==> src/rtl/lsu_pkg.sv <==
// Shared definitions for the load/store unit: RV32I funct3 codes,
// FSM state encoding and the access-size decode used by the datapath.
package lsu_pkg;

    // RV32I load/store funct3 codes
    localparam logic [2:0] F3_B  = 3'b000;
    localparam logic [2:0] F3_H  = 3'b001;
    localparam logic [2:0] F3_W  = 3'b010;
    localparam logic [2:0] F3_BU = 3'b100;
    localparam logic [2:0] F3_HU = 3'b101;

    // FSM state encoding
    localparam logic [1:0] ST_IDLE  = 2'd0;
    localparam logic [1:0] ST_READ  = 2'd1;
    localparam logic [1:0] ST_WRITE = 2'd2;
    localparam logic [1:0] ST_RESP  = 2'd3;

    typedef enum logic [1:0] {
        SZ_B = 2'd0,
        SZ_H = 2'd1,
        SZ_W = 2'd2
    } size_e;

    // Undefined funct3 codes fall through to a full-word access.
    function automatic size_e f3_size(input logic [2:0] f3);
        case (f3)
            F3_B, F3_BU: f3_size = SZ_B;
            F3_H, F3_HU: f3_size = SZ_H;
            default:     f3_size = SZ_W;
        endcase
    endfunction

endpackage

==> src/rtl/lsu_align.sv <==
// Combinational lane logic for the load/store unit: byte/halfword
// extraction with sign or zero extension for loads, and sub-word merge
// into a previously read word for stores. Halfword lanes use offset[1]
// only, so an odd halfword offset is naturally aligned down.
module lsu_align
    import lsu_pkg::*;
#(
    parameter int XLEN = 32
) (
    input  logic [XLEN-1:0] word,
    input  logic [1:0]      offset,
    input  logic [2:0]      funct3,
    input  logic [XLEN-1:0] wdata,
    output logic [XLEN-1:0] rdata,
    output logic [XLEN-1:0] merged
);

    logic [7:0]  lane_b;
    logic [15:0] lane_h;
    logic        is_unsigned;

    assign lane_b      = word[{offset, 3'b000} +: 8];
    assign lane_h      = word[{offset[1], 4'b0000} +: 16];
    assign is_unsigned = funct3[2];

    // Load path: pick the addressed lane and extend it to XLEN
    always_comb begin
        rdata = word;
        case (f3_size(funct3))
            SZ_B: rdata = is_unsigned ? {{(XLEN-8){1'b0}}, lane_b}
                                      : {{(XLEN-8){lane_b[7]}}, lane_b};
            SZ_H: rdata = is_unsigned ? {{(XLEN-16){1'b0}}, lane_h}
                                      : {{(XLEN-16){lane_h[15]}}, lane_h};
            default: rdata = word;
        endcase
    end

    // Store path: overwrite only the target lane of the read word
    always_comb begin
        merged = word;
        case (f3_size(funct3))
            SZ_B: merged[{offset, 3'b000} +: 8]     = wdata[7:0];
            SZ_H: merged[{offset[1], 4'b0000} +: 16] = wdata[15:0];
            default: merged = wdata;
        endcase
    end

endmodule

==> src/rtl/load_store_unit.sv <==
// RV32I load/store unit in front of a word-addressed data memory.
// Sub-word stores are done as read-modify-write; loads extract and
// extend the addressed lane. Build option LSU_MISALIGN_CHECK_EN turns
// misaligned halfword/word accesses into an immediate flagged response
// that never touches memory; without it, low address bits are ignored
// down to natural alignment.
module load_store_unit
    import lsu_pkg::*;
#(
    parameter int XLEN       = 32,
    parameter int ADDRESSLEN = 32
) (
    input  logic                  clk,
    input  logic                  rst_n,
    input  logic                  req_valid,
    output logic                  req_ready,
    input  logic                  req_write,
    input  logic [2:0]            req_funct3,
    input  logic [ADDRESSLEN-1:0] req_addr,
    input  logic [XLEN-1:0]       req_wdata,
    output logic                  resp_valid,
    input  logic                  resp_ready,
    output logic [XLEN-1:0]       resp_rdata,
    output logic                  resp_misaligned,
    output logic [ADDRESSLEN-1:0] mem_write_address,
    output logic [ADDRESSLEN-1:0] mem_read_address,
    output logic [XLEN-1:0]       mem_data,
    output logic                  mem_write_enabled,
    input  logic [XLEN-1:0]       mem_out
);

    logic [1:0]            state;
    logic [ADDRESSLEN-1:0] lat_addr;
    logic [XLEN-1:0]       lat_wdata;
    logic [2:0]            lat_funct3;
    logic                  lat_write;
    logic [XLEN-1:0]       mem_data_r;
    logic [XLEN-1:0]       rdata_r;
    logic                  req_misaligned;
    logic [XLEN-1:0]       align_rdata;
    logic [XLEN-1:0]       align_merged;

    lsu_align #(.XLEN(XLEN)) u_align (
        .word   (mem_out),
        .offset (lat_addr[1:0]),
        .funct3 (lat_funct3),
        .wdata  (lat_wdata),
        .rdata  (align_rdata),
        .merged (align_merged)
    );

`ifdef LSU_MISALIGN_CHECK_EN
    logic misaligned_r;

    // Flag halfword accesses at odd addresses and words not on a 4-byte boundary
    always_comb begin
        req_misaligned = 1'b0;
        case (f3_size(req_funct3))
            SZ_H:    req_misaligned = req_addr[0];
            SZ_W:    req_misaligned = |req_addr[1:0];
            default: req_misaligned = 1'b0;
        endcase
    end

    // Misalignment flag is latched at accept and held through the response
    always_ff @(posedge clk or negedge rst_n) begin
        if (!rst_n) begin
            misaligned_r <= 1'b0;
        end else if (state == ST_IDLE && req_valid) begin
            misaligned_r <= req_misaligned;
        end
    end

    assign resp_misaligned = misaligned_r;
`else
    assign req_misaligned  = 1'b0;
    assign resp_misaligned = 1'b0;
`endif

    // Control FSM plus request latches, merged store word and load result
    always_ff @(posedge clk or negedge rst_n) begin
        if (!rst_n) begin
            state      <= ST_IDLE;
            lat_addr   <= '0;
            lat_wdata  <= '0;
            lat_funct3 <= '0;
            lat_write  <= 1'b0;
            mem_data_r <= '0;
            rdata_r    <= '0;
        end else begin
            case (state)
                ST_IDLE: begin
                    if (req_valid) begin
                        lat_addr   <= req_addr;
                        lat_wdata  <= req_wdata;
                        lat_funct3 <= req_funct3;
                        lat_write  <= req_write;
                        rdata_r    <= '0;
                        if (req_misaligned) begin
                            state <= ST_RESP;
                        end else if (!req_write) begin
                            state <= ST_READ;
                        end else if (f3_size(req_funct3) == SZ_W) begin
                            // Full-word store needs no read: data goes straight out
                            mem_data_r <= req_wdata;
                            state      <= ST_WRITE;
                        end else begin
                            state <= ST_READ;
                        end
                    end
                end
                ST_READ: begin
                    if (lat_write) begin
                        mem_data_r <= align_merged;
                        state      <= ST_WRITE;
                    end else begin
                        rdata_r <= align_rdata;
                        state   <= ST_RESP;
                    end
                end
                ST_WRITE: begin
                    state <= ST_RESP;
                end
                default: begin
                    if (resp_ready) begin
                        state <= ST_IDLE;
                    end
                end
            endcase
        end
    end

    assign req_ready         = (state == ST_IDLE);
    assign resp_valid        = (state == ST_RESP);
    assign resp_rdata        = rdata_r;
    assign mem_write_enabled = (state == ST_WRITE);
    assign mem_write_address = lat_addr;
    assign mem_read_address  = lat_addr;
    assign mem_data          = mem_data_r;

endmodule

==> config.mk <==
export PLATFORM = asap7
export DESIGN_NAME = load_store_unit
export DESIGN_NICKNAME = d
export VERILOG_FILES = /design/src/rtl/lsu_pkg.sv /design/src/rtl/lsu_align.sv /design/src/rtl/load_store_unit.sv
export SDC_FILE = /design/constraint.sdc
export NUM_CORES = 1
export LEC_CHECK = 0
export BUFFER_PORTS_ARGS = -buffer_cell BUFx2_ASAP7_75t_R
export CAP_MARGIN = 10
export CORE_UTILIZATION = 59
export CORNER = WC
export DETAILED_ROUTE_END_ITERATION = 16
export GPL_TIMING_DRIVEN = 0
export PLACE_DENSITY = 0.88
export RECOVER_POWER = 50
export SLEW_MARGIN = 25
export SYNTH_ARGS = -nofsm -noshare
export SYNTH_HDL_FRONTEND = slang
export SYNTH_SLANG_ARGS = --single-unit
==> constraint.sdc <==
# times in ps, capacitances in fF
create_clock -name clk -period 810 [get_ports clk]
set_input_delay 40.5 -clock clk [delete_from_list [all_inputs] [get_ports clk]]
set_output_delay 40.5 -clock clk [all_outputs]
set_load 2 [all_outputs]
==> asap7_excerpts/config.mk <==
# Excerpt of asap7/config.mk
# A value set with ?= is a default, which the design's own settings replace.
export DONT_USE_CELLS          = *x1p*_ASAP7* *xp*_ASAP7*
export DONT_USE_CELLS          += SDF* ICG*
export PLACE_DENSITY ?= 0.60
export MIN_ROUTING_LAYER       ?= M2
export MIN_CLK_ROUTING_LAYER   ?= M4
export MAX_ROUTING_LAYER       ?= M7
==> asap7_excerpts/tech.lef <==
# Excerpt of asap7/lef/asap7_tech_1x_201209.lef
LAYER M2
  TYPE ROUTING ;
  DIRECTION HORIZONTAL ;
  WIDTH 0.018 ;
  PITCH 0.045 0.036 ;
END M2
LAYER M3
  TYPE ROUTING ;
  DIRECTION VERTICAL ;
  PITCH 0.036 ;
  WIDTH 0.018 ;
END M3
LAYER M4
  TYPE ROUTING ;
  DIRECTION HORIZONTAL ;
  PITCH 0.048 ;
  WIDTH 0.024 ;
END M4
LAYER M5
  TYPE ROUTING ;
  DIRECTION VERTICAL ;
  PITCH 0.048 ;
  WIDTH 0.024 ;
END M5
LAYER M6
  TYPE ROUTING ;
  DIRECTION HORIZONTAL ;
  PITCH 0.064 ;
  WIDTH 0.032 ;
END M6
LAYER M7
  TYPE ROUTING ;
  DIRECTION VERTICAL ;
  PITCH 0.064 ;
  WIDTH 0.032 ;
  TYPE ROUTING ;
  DIRECTION VERTICAL ;
END M7
# Excerpt of asap7/lef/asap7sc7p5t_28_R_1x_220121a.lef
SITE asap7sc7p5t
  CLASS CORE ;
  SIZE 0.054 BY 0.270 ;
END asap7sc7p5t
==> asap7_excerpts/setRC.tcl <==
# Excerpt of asap7/setRC.tcl
# kohm/um and fF/um, for estimates until the routed wires are extracted.
set_layer_rc -layer M2 -resistance 4.62311E-02 -capacitance 1.84542E-01
set_layer_rc -layer M3 -resistance 3.63251E-02 -capacitance 1.53955E-01
set_layer_rc -layer M4 -resistance 2.03083E-02 -capacitance 1.89434E-01
set_layer_rc -layer M5 -resistance 1.93005E-02 -capacitance 1.71593E-01
set_layer_rc -layer M6 -resistance 1.18619E-02 -capacitance 1.76146E-01
set_layer_rc -layer M7 -resistance 1.25311E-02 -capacitance 1.47030E-01
set_wire_rc -signal -resistance 3.23151E-02 -capacitance 1.73323E-01
set_wire_rc -clock -resistance 5.13971E-02 -capacitance 1.44549E-01
==> asap7_excerpts/cells.lib <==
/* Parts of the Liberty data used for synthesis and timing (excerpt, values as in the source).
   Cells: for some kinds of gate, the type with the most instances after synthesis (run 1). It also
   covers part of the worst setup path after layout (run 1). Delay tables are given for some arcs of
   that path, cut to the rows and columns near its slews and loads. The other tables are samples,
   cut to their first index points. All files have the units and conditions of the first. Other
   cells, attributes and tables are omitted. */
/* asap7/lib/NLDM/asap7sc7p5t_AO_RVT_SS_nldm_211120.lib.gz */
library (asap7sc7p5t_AO_RVT_SS_nldm_211120) {
  delay_model : table_lookup;
  capacitive_load_unit (1,ff);
  leakage_power_unit : "1pW";
  time_unit : "1ps";
  voltage_unit : "1V";
  nom_temperature : 100;
  nom_voltage : 0.63;
  operating_conditions (PVT_0P63V_100C) {
    process : 1;
    temperature : 100;
    voltage : 0.63;
  }
  lu_table_template (delay_template_7x7_x1) {
    variable_1 : input_net_transition;
    variable_2 : total_output_net_capacitance;
  }
  cell (AO21x1_ASAP7_75t_R) {
    area : 0.08748;
    leakage_power () {
      value : 1595.57;
    }
    pin (Y) {
      direction : output;
      function : "(A1 * A2) + (B)";
      timing () {
        related_pin : "A2";
        timing_sense : positive_unate;
        timing_type : combinational;
        cell_rise (delay_template_7x7_x1) {
          index_1 ("20, 40, 80");
          index_2 ("0.72, 1.44");
          values ( \
            "29.2245, 34.4322", \
            "34.8006, 40.0565", \
            "42.3147, 47.6701" \
          );
        }
      }
    }
    pin (A1) {
      direction : input;
      capacitance : 0.514506;
    }
    pin (A2) {
      direction : input;
      capacitance : 0.528252;
    }
    pin (B) {
      direction : input;
      capacitance : 0.529141;
    }
  }
}
/* asap7/lib/NLDM/asap7sc7p5t_INVBUF_RVT_SS_nldm_220122.lib.gz */
library (asap7sc7p5t_INVBUF_RVT_SS_nldm_211120) {
  lu_table_template (delay_template_7x7_x1) {
    variable_1 : input_net_transition;
    variable_2 : total_output_net_capacitance;
  }
  cell (BUFx2_ASAP7_75t_R) {
    area : 0.0729;
    pin (Y) {
      direction : output;
      function : "A";
      timing () {
        related_pin : "A";
        timing_sense : positive_unate;
        timing_type : combinational;
        cell_rise (delay_template_7x7_x1) {
          index_1 ("10, 20, 40, 80");
          index_2 ("1.44, 2.88, 5.76, 11.52");
          values ( \
            "26.3042, 31.6256, 41.1868, 59.9505", \
            "29.897, 35.1704, 44.8399, 63.53", \
            "36.702, 41.9959, 51.6744, 70.2806", \
            "46.8935, 52.3365, 62.1418, 80.8792" \
          );
        }
      }
    }
    pin (A) {
      direction : input;
      capacitance : 0.5065;
    }
  }
  cell (INVx1_ASAP7_75t_R) {
    area : 0.04374;
    leakage_power () {
      value : 707.158;
    }
    pin (Y) {
      direction : output;
      function : "!A";
    }
    pin (A) {
      direction : input;
      capacitance : 0.578766;
    }
  }
}
/* asap7/lib/NLDM/asap7sc7p5t_SEQ_RVT_SS_nldm_220123.lib */
library (asap7sc7p5t_SEQ_RVT_SS_nldm_220123) {
  lu_table_template (delay_template_7x7) {
    variable_1 : input_net_transition;
    variable_2 : total_output_net_capacitance;
  }
  power_lut_template (passive_power_template_7x1) {
    variable_1 : input_transition_time;
  }
  cell (DFFASRHQNx1_ASAP7_75t_R) {
    area : 0.37908;
    leakage_power () {
      value : 4004.39;
    }
    pin (QN) {
      direction : output;
      function : "IQN";
      timing () {
        related_pin : "CLK";
        timing_sense : non_unate;
        timing_type : rising_edge;
        cell_rise (delay_template_7x7) {
          index_1 ("20, 40, 80");
          index_2 ("0.72, 1.44");
          values ( \
            "80.9714, 89.1247", \
            "87.9139, 96.0466", \
            "98.813, 106.946" \
          );
        }
      }
    }
    pin (CLK) {
      direction : input;
      capacitance : 0.433982;
      internal_power () {
        when : "(!D * !RESETN * !SETN * !QN)";
        rise_power (passive_power_template_7x1) {
          index_1 ("5, 10, 20");
          values ( \
            "0.212268, 0.210696, 0.208206" \
          );
        }
      }
    }
    pin (D) {
      direction : input;
      capacitance : 0.527811;
    }
    pin (RESETN) {
      direction : input;
      capacitance : 0.704025;
    }
    pin (SETN) {
      direction : input;
      capacitance : 1.02641;
    }
    ff (IQN,IQNN) {
      clear : "!SETN";
      clocked_on : "CLK";
      next_state : "!D";
      preset : "!RESETN";
    }
  }
}
/* asap7/lib/NLDM/asap7sc7p5t_SIMPLE_RVT_SS_nldm_211120.lib.gz */
library (asap7sc7p5t_SIMPLE_RVT_SS_nldm_211120) {
  lu_table_template (delay_template_7x7_x1) {
    variable_1 : input_net_transition;
    variable_2 : total_output_net_capacitance;
  }
  cell (AND3x1_ASAP7_75t_R) {
    area : 0.08748;
    pin (Y) {
      direction : output;
      function : "(A * B * C)";
      timing () {
        related_pin : "A";
        timing_sense : positive_unate;
        timing_type : combinational;
        cell_rise (delay_template_7x7_x1) {
          index_1 ("40, 80");
          index_2 ("2.88, 5.76");
          values ( \
            "58.3239, 77.2968", \
            "67.7861, 86.8712" \
          );
        }
      }
    }
    pin (A) {
      direction : input;
      capacitance : 0.548668;
    }
    pin (B) {
      direction : input;
      capacitance : 0.511133;
    }
    pin (C) {
      direction : input;
      capacitance : 0.510343;
    }
  }
}
# Cells and area after synthesis (run 1), for the excerpt's cell types
[synth_cell_usage] cell="DFFASRHQNx1" count=134 total_area_um2=50.797
[synth_cell_usage] cell="INVx1" count=115 total_area_um2=5.030
[synth_cell_usage] cell="AO21x1" count=113 total_area_um2=9.885
[synth_cell_usage] cell="BUFx2" count=81 total_area_um2=5.905
[synth_cell_usage] cell="AND3x1" count=17 total_area_um2=1.487
[synth_cell_usage] cell="other types (24)" count=368 total_area_um2=39.745
[synth_cell_usage] cell="all cells" count=828 total_area_um2=112.849

# Worst setup path after layout (run 1), arc by arc
# Extracted parasitics: loads include the wires, and delays are computed at the effective capacitance, not at the whole load.
[layout_launch] path_kind="reg2reg" launch_clock_arrival_ps=123.8
[layout_path_arcs] cell="DFFASRHQNx1" pins="CLK->QN" edges="rise->rise" input_wire_delay_ps=0.0 input_transition_ps=23.1 fanout=1 load_cap_fF=0.59 cell_delay_ps=80.5
[layout_path_arcs] cell="BUFx2" pins="A->Y" edges="rise->rise" input_wire_delay_ps=0.0 input_transition_ps=27.1 fanout=10 load_cap_fF=9.97 cell_delay_ps=60.3
[layout_path_arcs] cell="AND3x1" pins="A->Y" edges="rise->rise" input_wire_delay_ps=1.2 input_transition_ps=79.6 fanout=5 load_cap_fF=5.06 cell_delay_ps=81.9
[layout_path_arcs] cell="BUFx3" pins="A->Y" edges="rise->rise" input_wire_delay_ps=0.3 input_transition_ps=83.2 fanout=10 load_cap_fF=7.69 cell_delay_ps=58.8
[layout_path_arcs] cell="BUFx2" pins="A->Y" edges="rise->rise" input_wire_delay_ps=0.4 input_transition_ps=45.1 fanout=10 load_cap_fF=9.84 cell_delay_ps=65.1
[layout_path_arcs] cell="AO21x1" pins="A2->Y" edges="rise->rise" input_wire_delay_ps=1.9 input_transition_ps=79.5 fanout=1 load_cap_fF=0.99 cell_delay_ps=44.2
[layout_path_arcs] cell="BUFx2" pins="A->Y" edges="rise->rise" input_wire_delay_ps=0.2 input_transition_ps=22.6 fanout=1 load_cap_fF=0.81 cell_delay_ps=28.5
[layout_path_end] arrival_ps=547.3 required_time_ps=900.9 path_slack_ps=353.7

==> results of run 1 <==
==> layout make-up <==
| type | instances | area share (%) |
|---|---|---|
| plain buffers | 98 | 4.72 |
| well taps | 100 | 1.84 |
| flip-flops and latches | 134 | 32.0 |
| clock buffers | 21 | 2.62 |
| repair buffers | 437 | 20.1 |
| clock inverters | 11 | 0.798 |
| multi-input cells | 477 | 31.0 |
| tie cells | 135 | 3.72 |
| inverters | 117 | 3.26 |
==> cell families after synthesis <==
family | count (synthesis) | synth area share (%)
AOI/OAI and AO/OA | 315 | 31.0
buffers and inverters | 215 | 11.2
DFF | 134 | 45.0
other | 2 | 0.0775
and+or+nand+nor | 162 | 12.7
==> placed cells by master, fill, tap and decap left out, types with 2 or more instances in the layout <==
| cell type | synthesis | final |
|---|---|---|
| AOI22x1 | 10 | 10 |
| DFFASRHQNx1 | 134 | 134 |
| AO21x1 | 113 | 113 |
| AND3x1 | 17 | 17 |
| AO221x2 | 5 | 5 |
| INVx6 | 0 | 3 |
| BUFx4 | 0 | 2 |
| OR3x1 | 9 | 9 |
| OA211x2 | 15 | 15 |
| AND2x2 | 53 | 53 |
| AOI21x1 | 9 | 9 |
| AO32x1 | 8 | 8 |
| NAND2x1 | 38 | 38 |
| BUFx3 | 14 | 13 |
| BUFx2 | 81 | 518 |
| OAI21x1 | 30 | 30 |
| BUFx10 | 0 | 19 |
| AO221x1 | 34 | 34 |
| INVx4 | 0 | 6 |
| AO22x2 | 10 | 10 |
| INVx3 | 2 | 3 |
| OA21x2 | 53 | 53 |
| TIEHIx1 | 1 | 134 |
| AO22x1 | 20 | 20 |
| INVx1 | 115 | 115 |
| NOR2x1 | 42 | 42 |
| OAI22x1 | 8 | 8 |
| BUFx4f | 2 | 2 |
==> routing by layer <==
metal / up-vias / GRT usage, %
M3: 1475 / 37.1
M2: 5604 / 36.3
M4: 225 / 6.71
M1: 3819 / -
M6: 0 / 0
M5: 0 / 5.87
M7: - / 0
==> sequential cells by signal, indices dropped and copies added, names as in the netlist <==
register,cells
lat_funct3,3
mem_read_address,32
resp_rdata,32
lat_wdata,32
state,2
mem_data,32
lat_write,1
==> stage by stage <==
| step | setup WS (ps) | hold WS [ps] |
|---|---|---|
| floorplan | 401 | 12.3 |
| global placement | 359 | 61.7 |
| detailed placement | 371 | 53.4 |
| CTS | 361 | 0.0663 |
| global route | 343 | 0.247 |
| finish | 354 | 3.04 |
==> worst paths after layout <==
check	slack, ps	cells past startpoint	from	to
setup reg to reg	354	6	state[1]	lat_funct3[2]
hold / removal	3	5	mem_out[7]	resp_rdata[7]
hold reg to reg	84	1	mem_data[29]	mem_data[29]
setup / recovery	354	6	state[1]	lat_funct3[2]
max in group asynchronous	609	5	rst_n	mem_data[25]
min in group asynchronous	55	5	rst_n	mem_data[3]
==> tightest hold or removal path: cells and delay by family <==
kind	cells	cell delay (ps)
AOI/OAI and AO/OA	3	75
buffers and inverters	2	37
==> power breakdown <==
part           switching (mW)  total (mW)  internal, mW
Sequential             0.0465       0.300         0.253
Clock                  0.0686       0.158        0.0895
Combinational           0.301       0.569         0.267
==> run_results.csv, run 1 <==
group,metric,value,unit
outcome,status,"finished with violations",
outcome,violations,"slew limit",
global_routing,grt_pass1_vias,10400,
finish,regArea,50.8,sq um
global_routing,grt_start_max_net_pins,56,
timing,tightestPinTransition,406,ps
timing,setup_tns,0,ps
worst_setup_path,crit_chain,"BUFx2, AND3x1, BUFx3, BUFx2, AO21x1, BUFx2",
routing,firstDrtPassIters,5,
worst_setup_path,critPathTopFamily,"buffers and inverters",
routing,drc,0,
synth,yosysTopAreaCell,"DFFASRHQNx1",
power_and_ir_drop,power.total,1.03,mW
placement,dpl-instance-area,140,sq um
synth,synth_area_leaders,"DFFASRHQNx1 (45%), AO21x1 (8.8%), BUFx2 (5.2%)",
routing,wl_m3,1820,um
timing,skew,7.50,ps
synth,ys_top_cells_by_count,"DFFASRHQNx1 (134), INVx1 (115), AO21x1 (113)",
cts,cts_tree,"built",
cts,htreeDepth,4,
finish,multiInputGateArea,49.3,sq um
global_routing,gr-total-overflow,0,
routing,routedWlPerCell,2.38,um
cts,cts.path.max_buffers,2,
routing,routed.top_layer,"M5",
finish,finish.utilization,85.5,%
routing,route.m4.wl,690,um
synth,yosysUniqueCellTypes,29,
synth,syn_area,113,sq um
worst_setup_path,crit_type,"reg2reg",
global_routing,grt_pass1_wl,5460,um
placement,gp_congestion,0.625,
routing,wl_m2,938,um
cts,cts_setup_buffers,0,
synth,synth.most_common_cell,"DFFASRHQNx1",
worst_setup_path,crit_required,901,ps
finish,drive_above_1_share,49.5,%
worst_setup_path,setup.worst_path.start_class,"flop",
timing,post-route-period-util,56.3,%
die,dieWidth,15.8,um
cts,cts_resized,0,
finish,layoutNonFillerInstCount,1530,
finish,area_growth,40.8,%
power_and_ir_drop,p_leak,1640,nW
worst_setup_path,path_buf_inv,4,
finish,final_cell_area,159,sq um
synth,synth_area_per_cell,0.136,sq um
timing,fmax,2.19,GHz
synth,yosysSeqAreaShare,45.0,%
cts,cts-root-buf,"BUFx4",
worst_setup_path,arrival,547,ps
die,row_count,50,
worst_setup_path,slowest_stage,"AND3x1",
synth,syn-instance-count,828,
cts,cts.sinks,134,
routing,via_count,11100,
placement,dp_hpwl,2410,um
timing,final_max_slew_viol_count,106,
power_and_ir_drop,max-vdd-ir-drop,2280,uV
synth,synth-seq-cells,134,
die,io_pins,236,
finish,nNetsFinal,1521,
cts,clkTransAtPathRegs,24,ps
timing,hold_violations,0,
routing,vias_per_cell,7.27,
worst_setup_path,worstPathMaxFanout,10,
timing,period_minus_slack,456,ps
routing,ant_nets,0,
worst_setup_path,cpPeakStageDelay,82,ps
placement,portBuffers,234,
die,core,186,sq um
worst_setup_path,critPathMostFrequentCell,"BUFx2",
hold_path,min_path_type,"in2reg",
timing,setup_viol_count_final,0,
die,die_y,15.8,um
synth,synth_top_flop_cell,"DFFASRHQNx1",
synth,synth_warnings,1,
routing,drt_iter0_drc,383,
die,initial_core_util,60.7,%
cts,clk_latency,125,ps
timing,relSlewSlack,-26.8,%
cts,hold_buffers,186,
timing,rsz0062_at_grt,"false",
flow_run,max_cap_violations,0,
cts,cts_buffers,17,
global_routing,track_usage,17.6,%
worst_setup_path,crit_path_end_kind,"flop",
placement,place_inst,1297,
synth,synth_top_cell_area_share,45.0,%
die,die_area,251,sq um
routing,wirelength,3650,um
synth,async_flop_share,100,%
finish,nFillCells,701,
finish,diodes,0,
power_and_ir_drop,p_per_area,6460,mW/mm^2
(Power assumes the default switching activity.)
==> inputs of run 2 (changes only) <==
- ABC_AREA: not set -> 1
- CORE_UTILIZATION: 59 -> 50
- PLACE_DENSITY: 0.88 -> 0.79
- clock period: 810 -> 410 ps (I/O delays scaled with it)
==> run 2 against run 1 <==
  * The flow finishes with violations (slew limit, setup timing)
  * Wire length is 20% higher
  * Count of clock-buffer cells in the layout is 4 lower
  * Synthesized cell count grew 20%
  * Worst hold slack got worse by 1.3 ps
  * Final cell count grew 22%
  * Sequential power rose by 100%
  * Synthesized area grew 15%
  * Register-to-register slack got worse by 370 ps
  * Critical path type unchanged
  * Largest power group unchanged
==> run_results.csv, run 2 <==
group,metric,value,unit
timing,skew,9.41,ps
power_and_ir_drop,p_leak,2010,nW
outcome,violations,"slew limit, setup timing",
power_and_ir_drop,p_per_area,13700,mW/mm^2
cts,cts_tree,"built",
synth,ys_top_cells_by_count,"AO21x1 (155), INVx1 (139), DFFASRHQNx1 (134)",
placement,gp_congestion,0.592,
finish,final_common_cell,"BUFx2",
synth,synth_top_cell_area_share,39.2,%
cts,cts-root-buf,"BUFx4",
finish,layoutNonFillerInstCount,1864,
global_routing,gr-total-overflow,0,
timing,fmax,2.37,GHz
die,die_y,18.1,um
power_and_ir_drop,power_frac_seq,23.0,%
synth,synth_top_flop_cell,"DFFASRHQNx1",
timing,relSlewSlack,-23.2,%
finish,nNetsFinal,1837,
power_and_ir_drop,max-vdd-ir-drop,7010,uV
power_and_ir_drop,p_sw_share,46.0,%
routing,drt_iter0_drc,262,
timing,hold_violations,0,
die,core,255,sq um
die,initial_core_util,50.8,%
power_and_ir_drop,power.total,2.66,mW
cts,clkTransAtPathRegs,28,ps
finish,drive_above_1_share,46.6,%
timing,setup_tns,-237,ps
routing,wirelength,4370,um
worst_setup_path,r2r-start,"state[0]",
routing,drc,0,
cts,htreeDepth,4,
finish,final_cell_area,193,sq um
hold_path,hold_depth,6,
synth,yosysSeqAreaShare,39.2,%
worst_setup_path,crit_type,"reg2reg",
finish,mostFrequentLayoutCells,"BUFx2 (631), AO21x1 (155), INVx1 (138)",
synth,synth-seq-cells,134,
worst_setup_path,worst_r2r_path_depth,8,
synth,yosysUniqueCellTypes,30,
worst_setup_path,arrival,515,ps
global_routing,grt_start_max_net_pins,58,
timing,rsz0062_at_grt,"true",
hold_path,min_path_type,"in2reg",
synth,synth_warnings,1,
timing,post-route-period-util,103,%
synth,syn-instance-count,991,
finish,area_growth,49.0,%
synth,yosysTopAreaCell,"DFFASRHQNx1",
die,die_area,328,sq um
timing,whs,1.70,ps
routing,wl_m2,1240,um
global_routing,grt_pass1_wl,6040,um
finish,diodes,0,
routing,route.m4.wl,694,um
routing,vias_per_cell,6.90,
worst_setup_path,rrSetupSlack,-12,ps
timing,setup_slack,-12.2,ps
global_routing,track_usage,14.7,%
outcome,status,"finished with violations",
timing,final_max_slew_viol_count,109,
die,dieWidth,18.1,um
routing,ant_nets,0,
routing,routedWlPerCell,2.34,um
cts,cts.sinks,134,
die,io_pins,236,
placement,dp_hpwl,2650,um
timing,setup_viol_count_final,50,
die,row_count,59,
synth,async_flop_share,100,%
worst_setup_path,worstPathMaxFanout,5,
timing,tightestPinTransition,394,ps
power_and_ir_drop,power.switching,1.22,mW
worst_setup_path,crit_path_end_kind,"flop",
power_and_ir_drop,combPwrFrac,65.0,%
hold_path,min-delay-start,"mem_out[30]",
hold_path,min_to,"resp_rdata[6]",
power_and_ir_drop,intPower,1.43,mW
placement,place_inst,1478,
power_and_ir_drop,p_clk_share,12.0,%
routing,via_count,12900,
global_routing,grt_pass1_vias,11600,
cts,clk_latency,129,ps
synth,syn_area,130,sq um
placement,portBuffers,234,
worst_setup_path,timing.rr.end,"mem_data[28]",
synth,synth_area_per_cell,0.131,sq um
synth,synth_area_leaders,"DFFASRHQNx1 (39%), AO21x1 (10%), OAI21x1 (8.2%)",
routing,wl_m3,2260,um
routing,firstDrtPassIters,4,
worst_setup_path,crit_required,502,ps
timing,period_minus_slack,422,ps
flow_run,max_cap_violations,0,
placement,dpl-instance-area,157,sq um
worst_setup_path,setup.worst_path.start_class,"flop",
synth,synth.most_common_cell,"AO21x1",
cts,cts.path.max_buffers,2,
cts,cts_buffers,17,
## run 2: cell count changes after synthesis, sizes merged, moves of 11 or more
| cell | previous run | this run |
|---|---|---|
| NOR2 | 42 | 109 |
| AO21 | 113 | 155 |
| NAND3 | 0 | 33 |
| AND2 | 54 | 22 |
| INV | 117 | 148 |
| AO221 | 39 | 0 |
| OA21 | 53 | 35 |
| AOI211 | 0 | 11 |
| OAI21 | 30 | 91 |
| OA211 | 15 | 0 |
| AOI21 | 9 | 45 |
| AO22 | 30 | 8 |
| NAND2 | 39 | 60 |
## run 2: per-stage QoR
step	setup slack (ps)	utilization, %
after floorplan	-3.04	-
after global placement	-49.5	61.1
after detailed placement	-53.5	61.5
after CTS	0.828	73.2
after global routing	-14.6	75.7
final	-12.2	75.7
## run 2: worst max-delay path, stage by stage (launching register included)
cell	delay, ps
DFFASRHQNx1	115
BUFx6f	42
NAND2x2	28
AO21x1	44
AND2x4	46
BUFx12f	34
BUFx12f	29
NAND3x1	17
OAI21x1	22
## run 2: how the worst max path moves through the flow
stage              from      endpoint  slack (ps)  cells after the start
2_1_floorplan  state[0]  mem_data[10]          -3                      7
3_3_place_gp   state[0]  mem_data[30]         -49                      7
3_5_place_dp   state[0]  mem_data[27]         -53                      7
4_1_cts        state[0]  mem_data[11]         0.8                      7
5_1_grt        state[0]  mem_data[28]         -15                      8
6_report       state[0]  mem_data[28]         -12                      8
## run 2: area by class of cell
| class | count | area [sq um] |
|---|---|---|
| clock inverters | 15 | 3.05 |
| repair buffers | 591 | 45.2 |
| clock buffers | 17 | 3.37 |
| inverters | 148 | 6.72 |
| plain buffers | 98 | 9.86 |
| multi-input cells | 608 | 65.0 |
| well taps | 118 | 3.44 |
| flip-flops and latches | 134 | 50.8 |
| tie cells | 135 | 5.90 |
| fillers | 1058 | 62.2 |
## run 2: power by group through the flow
stage | Sequential (mW) | Combinational [mW] | Clock [mW]
final | 0.612 | 1.73 | 0.318
after floorplan | 0.590 | 1.15 | 0
after global routing | 0.616 | 1.78 | 0.325
after global placement | 0.612 | 1.44 | 0
after CTS | 0.604 | 1.54 | 0.314
after detailed placement | 0.613 | 1.45 | 0
## run 2: logic make-up (layout without fill, tap and decap cells)
group	Yosys count	in the layout	share of synthesized area [%]
AO/OA/AOI/OAI	363	363	29.9
buffers and inverters	247	869	11.5
AND/OR/NAND/NOR	245	245	19.4
flip-flops	134	134	39.2
other	2	135	0.0674
## run 2: timing repair
item,in CTS,in global routing
gates cloned,0,12
hold buffers,304,12
setup endpoints to repair,121,131
pin swaps,2,27
hold endpoints to repair,268,12
resized for setup,18,77
setup buffers,8,19
## run 2: layer usage
layer	GRT usage, %	up-vias
M2	31.3	6814
M1	-	4539
M4	5.32	195
M6	0	0
M3	31.3	1301
M7	0	-
M5	3.72	4
==> inputs of run 3 (changes only) <==
- HOLD_SLACK_MARGIN: not set -> 2.0
- REMOVE_ABC_BUFFERS: not set -> 1
==> run 3 against run 2 <==
  * The flow still finishes with violations (slew limit, setup timing)
  * Count of clock-buffer cells in the layout increased by 2
  * Worst hold slack improved by 4.5 ps
  * Critical endpoint is now resp_rdata[29]
  * Utilization increased by 5.1 points
  * Sequential power increased by 2%
  * Maximum frequency decreased by 8.1%
==> run_results.csv, run 3 (synthesis results as in run 2) <==
group,metric,value,unit
power_and_ir_drop,max-vdd-ir-drop,8810,uV
worst_setup_path,arrival,550,ps
cts,htreeDepth,4,
power_and_ir_drop,power.total,2.91,mW
placement,portBuffers,234,
power_and_ir_drop,p_clk_share,10.2,%
worst_setup_path,worstPathMaxFanout,6,
finish,diodes,0,
power_and_ir_drop,power_frac_seq,21.4,%
worst_setup_path,rrSetupSlack,-49,ps
timing,hold_violations,0,
worst_setup_path,slowest_stage,"DFFASRHQNx1",
hold_path,hold_depth,5,
finish,finish.utilization,80.7,%
timing,relSlewSlack,-23.2,%
die,io_pins,236,
power_and_ir_drop,intPower,1.61,mW
routing,drc,0,
timing,rsz0062_at_grt,"true",
power_and_ir_drop,combPwrFrac,68.4,%
worst_setup_path,cpPeakStageDelay,114,ps
worst_setup_path,setup.worst_path.start_class,"flop",
worst_setup_path,crit_path_end_kind,"flop",
routing,firstDrtPassIters,4,
finish,drive_above_1_share,50.7,%
finish,nNetsFinal,1861,
outcome,status,"finished with violations",
die,dieWidth,18.1,um
worst_setup_path,r2r-start,"mem_read_address[1]",
timing,tightestPinTransition,394,ps
finish,final_common_cell,"BUFx2",
timing,period_minus_slack,459,ps
placement,dp_hpwl,2380,um
routing,vias_per_cell,6.96,
hold_path,min_to,"lat_wdata[21]",
power_and_ir_drop,p_sw_share,44.6,%
global_routing,grt_pass1_wl,6220,um
routing,routedWlPerCell,2.31,um
worst_setup_path,crit_type,"reg2reg",
finish,area_growth,59.0,%
die,initial_core_util,50.8,%
die,die_y,18.1,um
cts,clk_latency,126,ps
worst_setup_path,crit_chain,"BUFx6f, BUFx6f, BUFx12f, INVx11, NAND2x2, NAND2x2, NAND2x2, NAND3x2, BUFx6f, AOI21x1, OAI21x1",
die,row_count,59,
placement,gp_congestion,0.589,
power_and_ir_drop,power.switching,1.30,mW
hold_path,min-delay-start,"req_wdata[21]",
global_routing,gr-total-overflow,0,
timing,setup_viol_count_final,85,
finish,mostFrequentLayoutCells,"BUFx2 (596), AO21x1 (153), INVx1 (134), DFFASRHQNx1 (134), TIEHIx1 (134)",
routing,drt_iter0_drc,233,
cts,cts-root-buf,"BUFx4",
hold_path,min_path_type,"in2reg",
die,die_area,328,sq um
cts,cts.sinks,134,
outcome,violations,"slew limit, setup timing",
cts,cts.path.max_buffers,2,
global_routing,grt_pass1_vias,11900,
power_and_ir_drop,p_leak,2400,nW
timing,post-route-period-util,112,%
global_routing,grt_start_max_net_pins,55,
flow_run,max_cap_violations,0,
cts,clkTransAtPathRegs,24,ps
worst_setup_path,worst_r2r_path_depth,11,
worst_setup_path,crit_required,501,ps
routing,via_count,13100,
timing,skew,7.34,ps
cts,cts_tree,"built",
global_routing,track_usage,14.8,%
power_and_ir_drop,p_per_area,14100,mW/mm^2
worst_setup_path,timing.rr.end,"resp_rdata[29]",
routing,wirelength,4370,um
timing,setup_slack,-49.5,ps
timing,fmax,2.18,GHz
cts,cts_buffers,17,
die,core,255,sq um
timing,final_max_slew_viol_count,102,
routing,ant_nets,0,
[run 3: how the worst max path moves through the flow]
stage	start	to	slack, ps
2_1_floorplan	state[1]	resp_rdata[15]	-1376
3_3_place_gp	state[1]	resp_rdata[15]	-1710
3_5_place_dp	mem_read_address[1]	mem_data[15]	-339
4_1_cts	mem_read_address[1]	mem_data[10]	-40
5_1_grt	lat_funct3[1]	resp_rdata[29]	-55
6_report	mem_read_address[1]	resp_rdata[29]	-49
[run 3: worst max-delay path, delay by kind of cell (launching register included)]
family          cells  cell delay (ps)
buf+inv             5              148
simple gates        4              106
compound gates      2               49
flops               1              114
[run 3: layout make-up]
class / instances / area, sq um
Sequential cell: 134 / 50.8
Fill cell: 893 / 49.2
Clock buffer: 19 / 3.65
Multi-Input combinational cell: 611 / 69.5
Timing Repair inverter: 2 / 0.160
Tie cell: 135 / 5.90
Clock inverter: 13 / 1.21
Tap cell: 118 / 3.44
Timing Repair Buffer: 708 / 64.4
Inverter: 148 / 7.20
[run 3: stage by stage]
step	setup WS (ps)	instances	setup TNS [ps]	cell area, sq um	hold WS, ps
after CTS	-40.0	1856	-1827	199	-18.7
after global placement	-1710	1377	-139924	148	56.5
after global routing	-54.7	1888	-2805	206	2.46
final	-49.5	1888	-2175	206	6.23
after detailed placement	-339	1437	-22864	156	35.4
after floorplan	-1376	1025	-106134	127	-7.75
[run 3: power groups by stage]
stage                     clock network [mW]  logic (mW)  registers (mW)
after floorplan                            0        1.05           0.637
after global placement                     0        1.31           0.667
after detailed placement                   0        1.43           0.616
after CTS                              0.296        1.76           0.611
after global routing                   0.304        2.05           0.628
final                                  0.296        1.99           0.622
[run 3: what timing repair did]
item,in CTS,in global routing
pin swaps,15,30
hold endpoints to repair,268,2
cloned,11,6
endpoints found under the setup margin,116,115
hold buffers,310,2
setup buffers,76,31
[run 3: metal layers]
layer,vias up,wire [um],track usage [%]
M1,4580,-,-
M2,6967,1260,31.7
M3,1384,2250,31.8
M4,207,674,5.20
M5,0,182,3.75
M6,0,0,0
M7,-,0,0
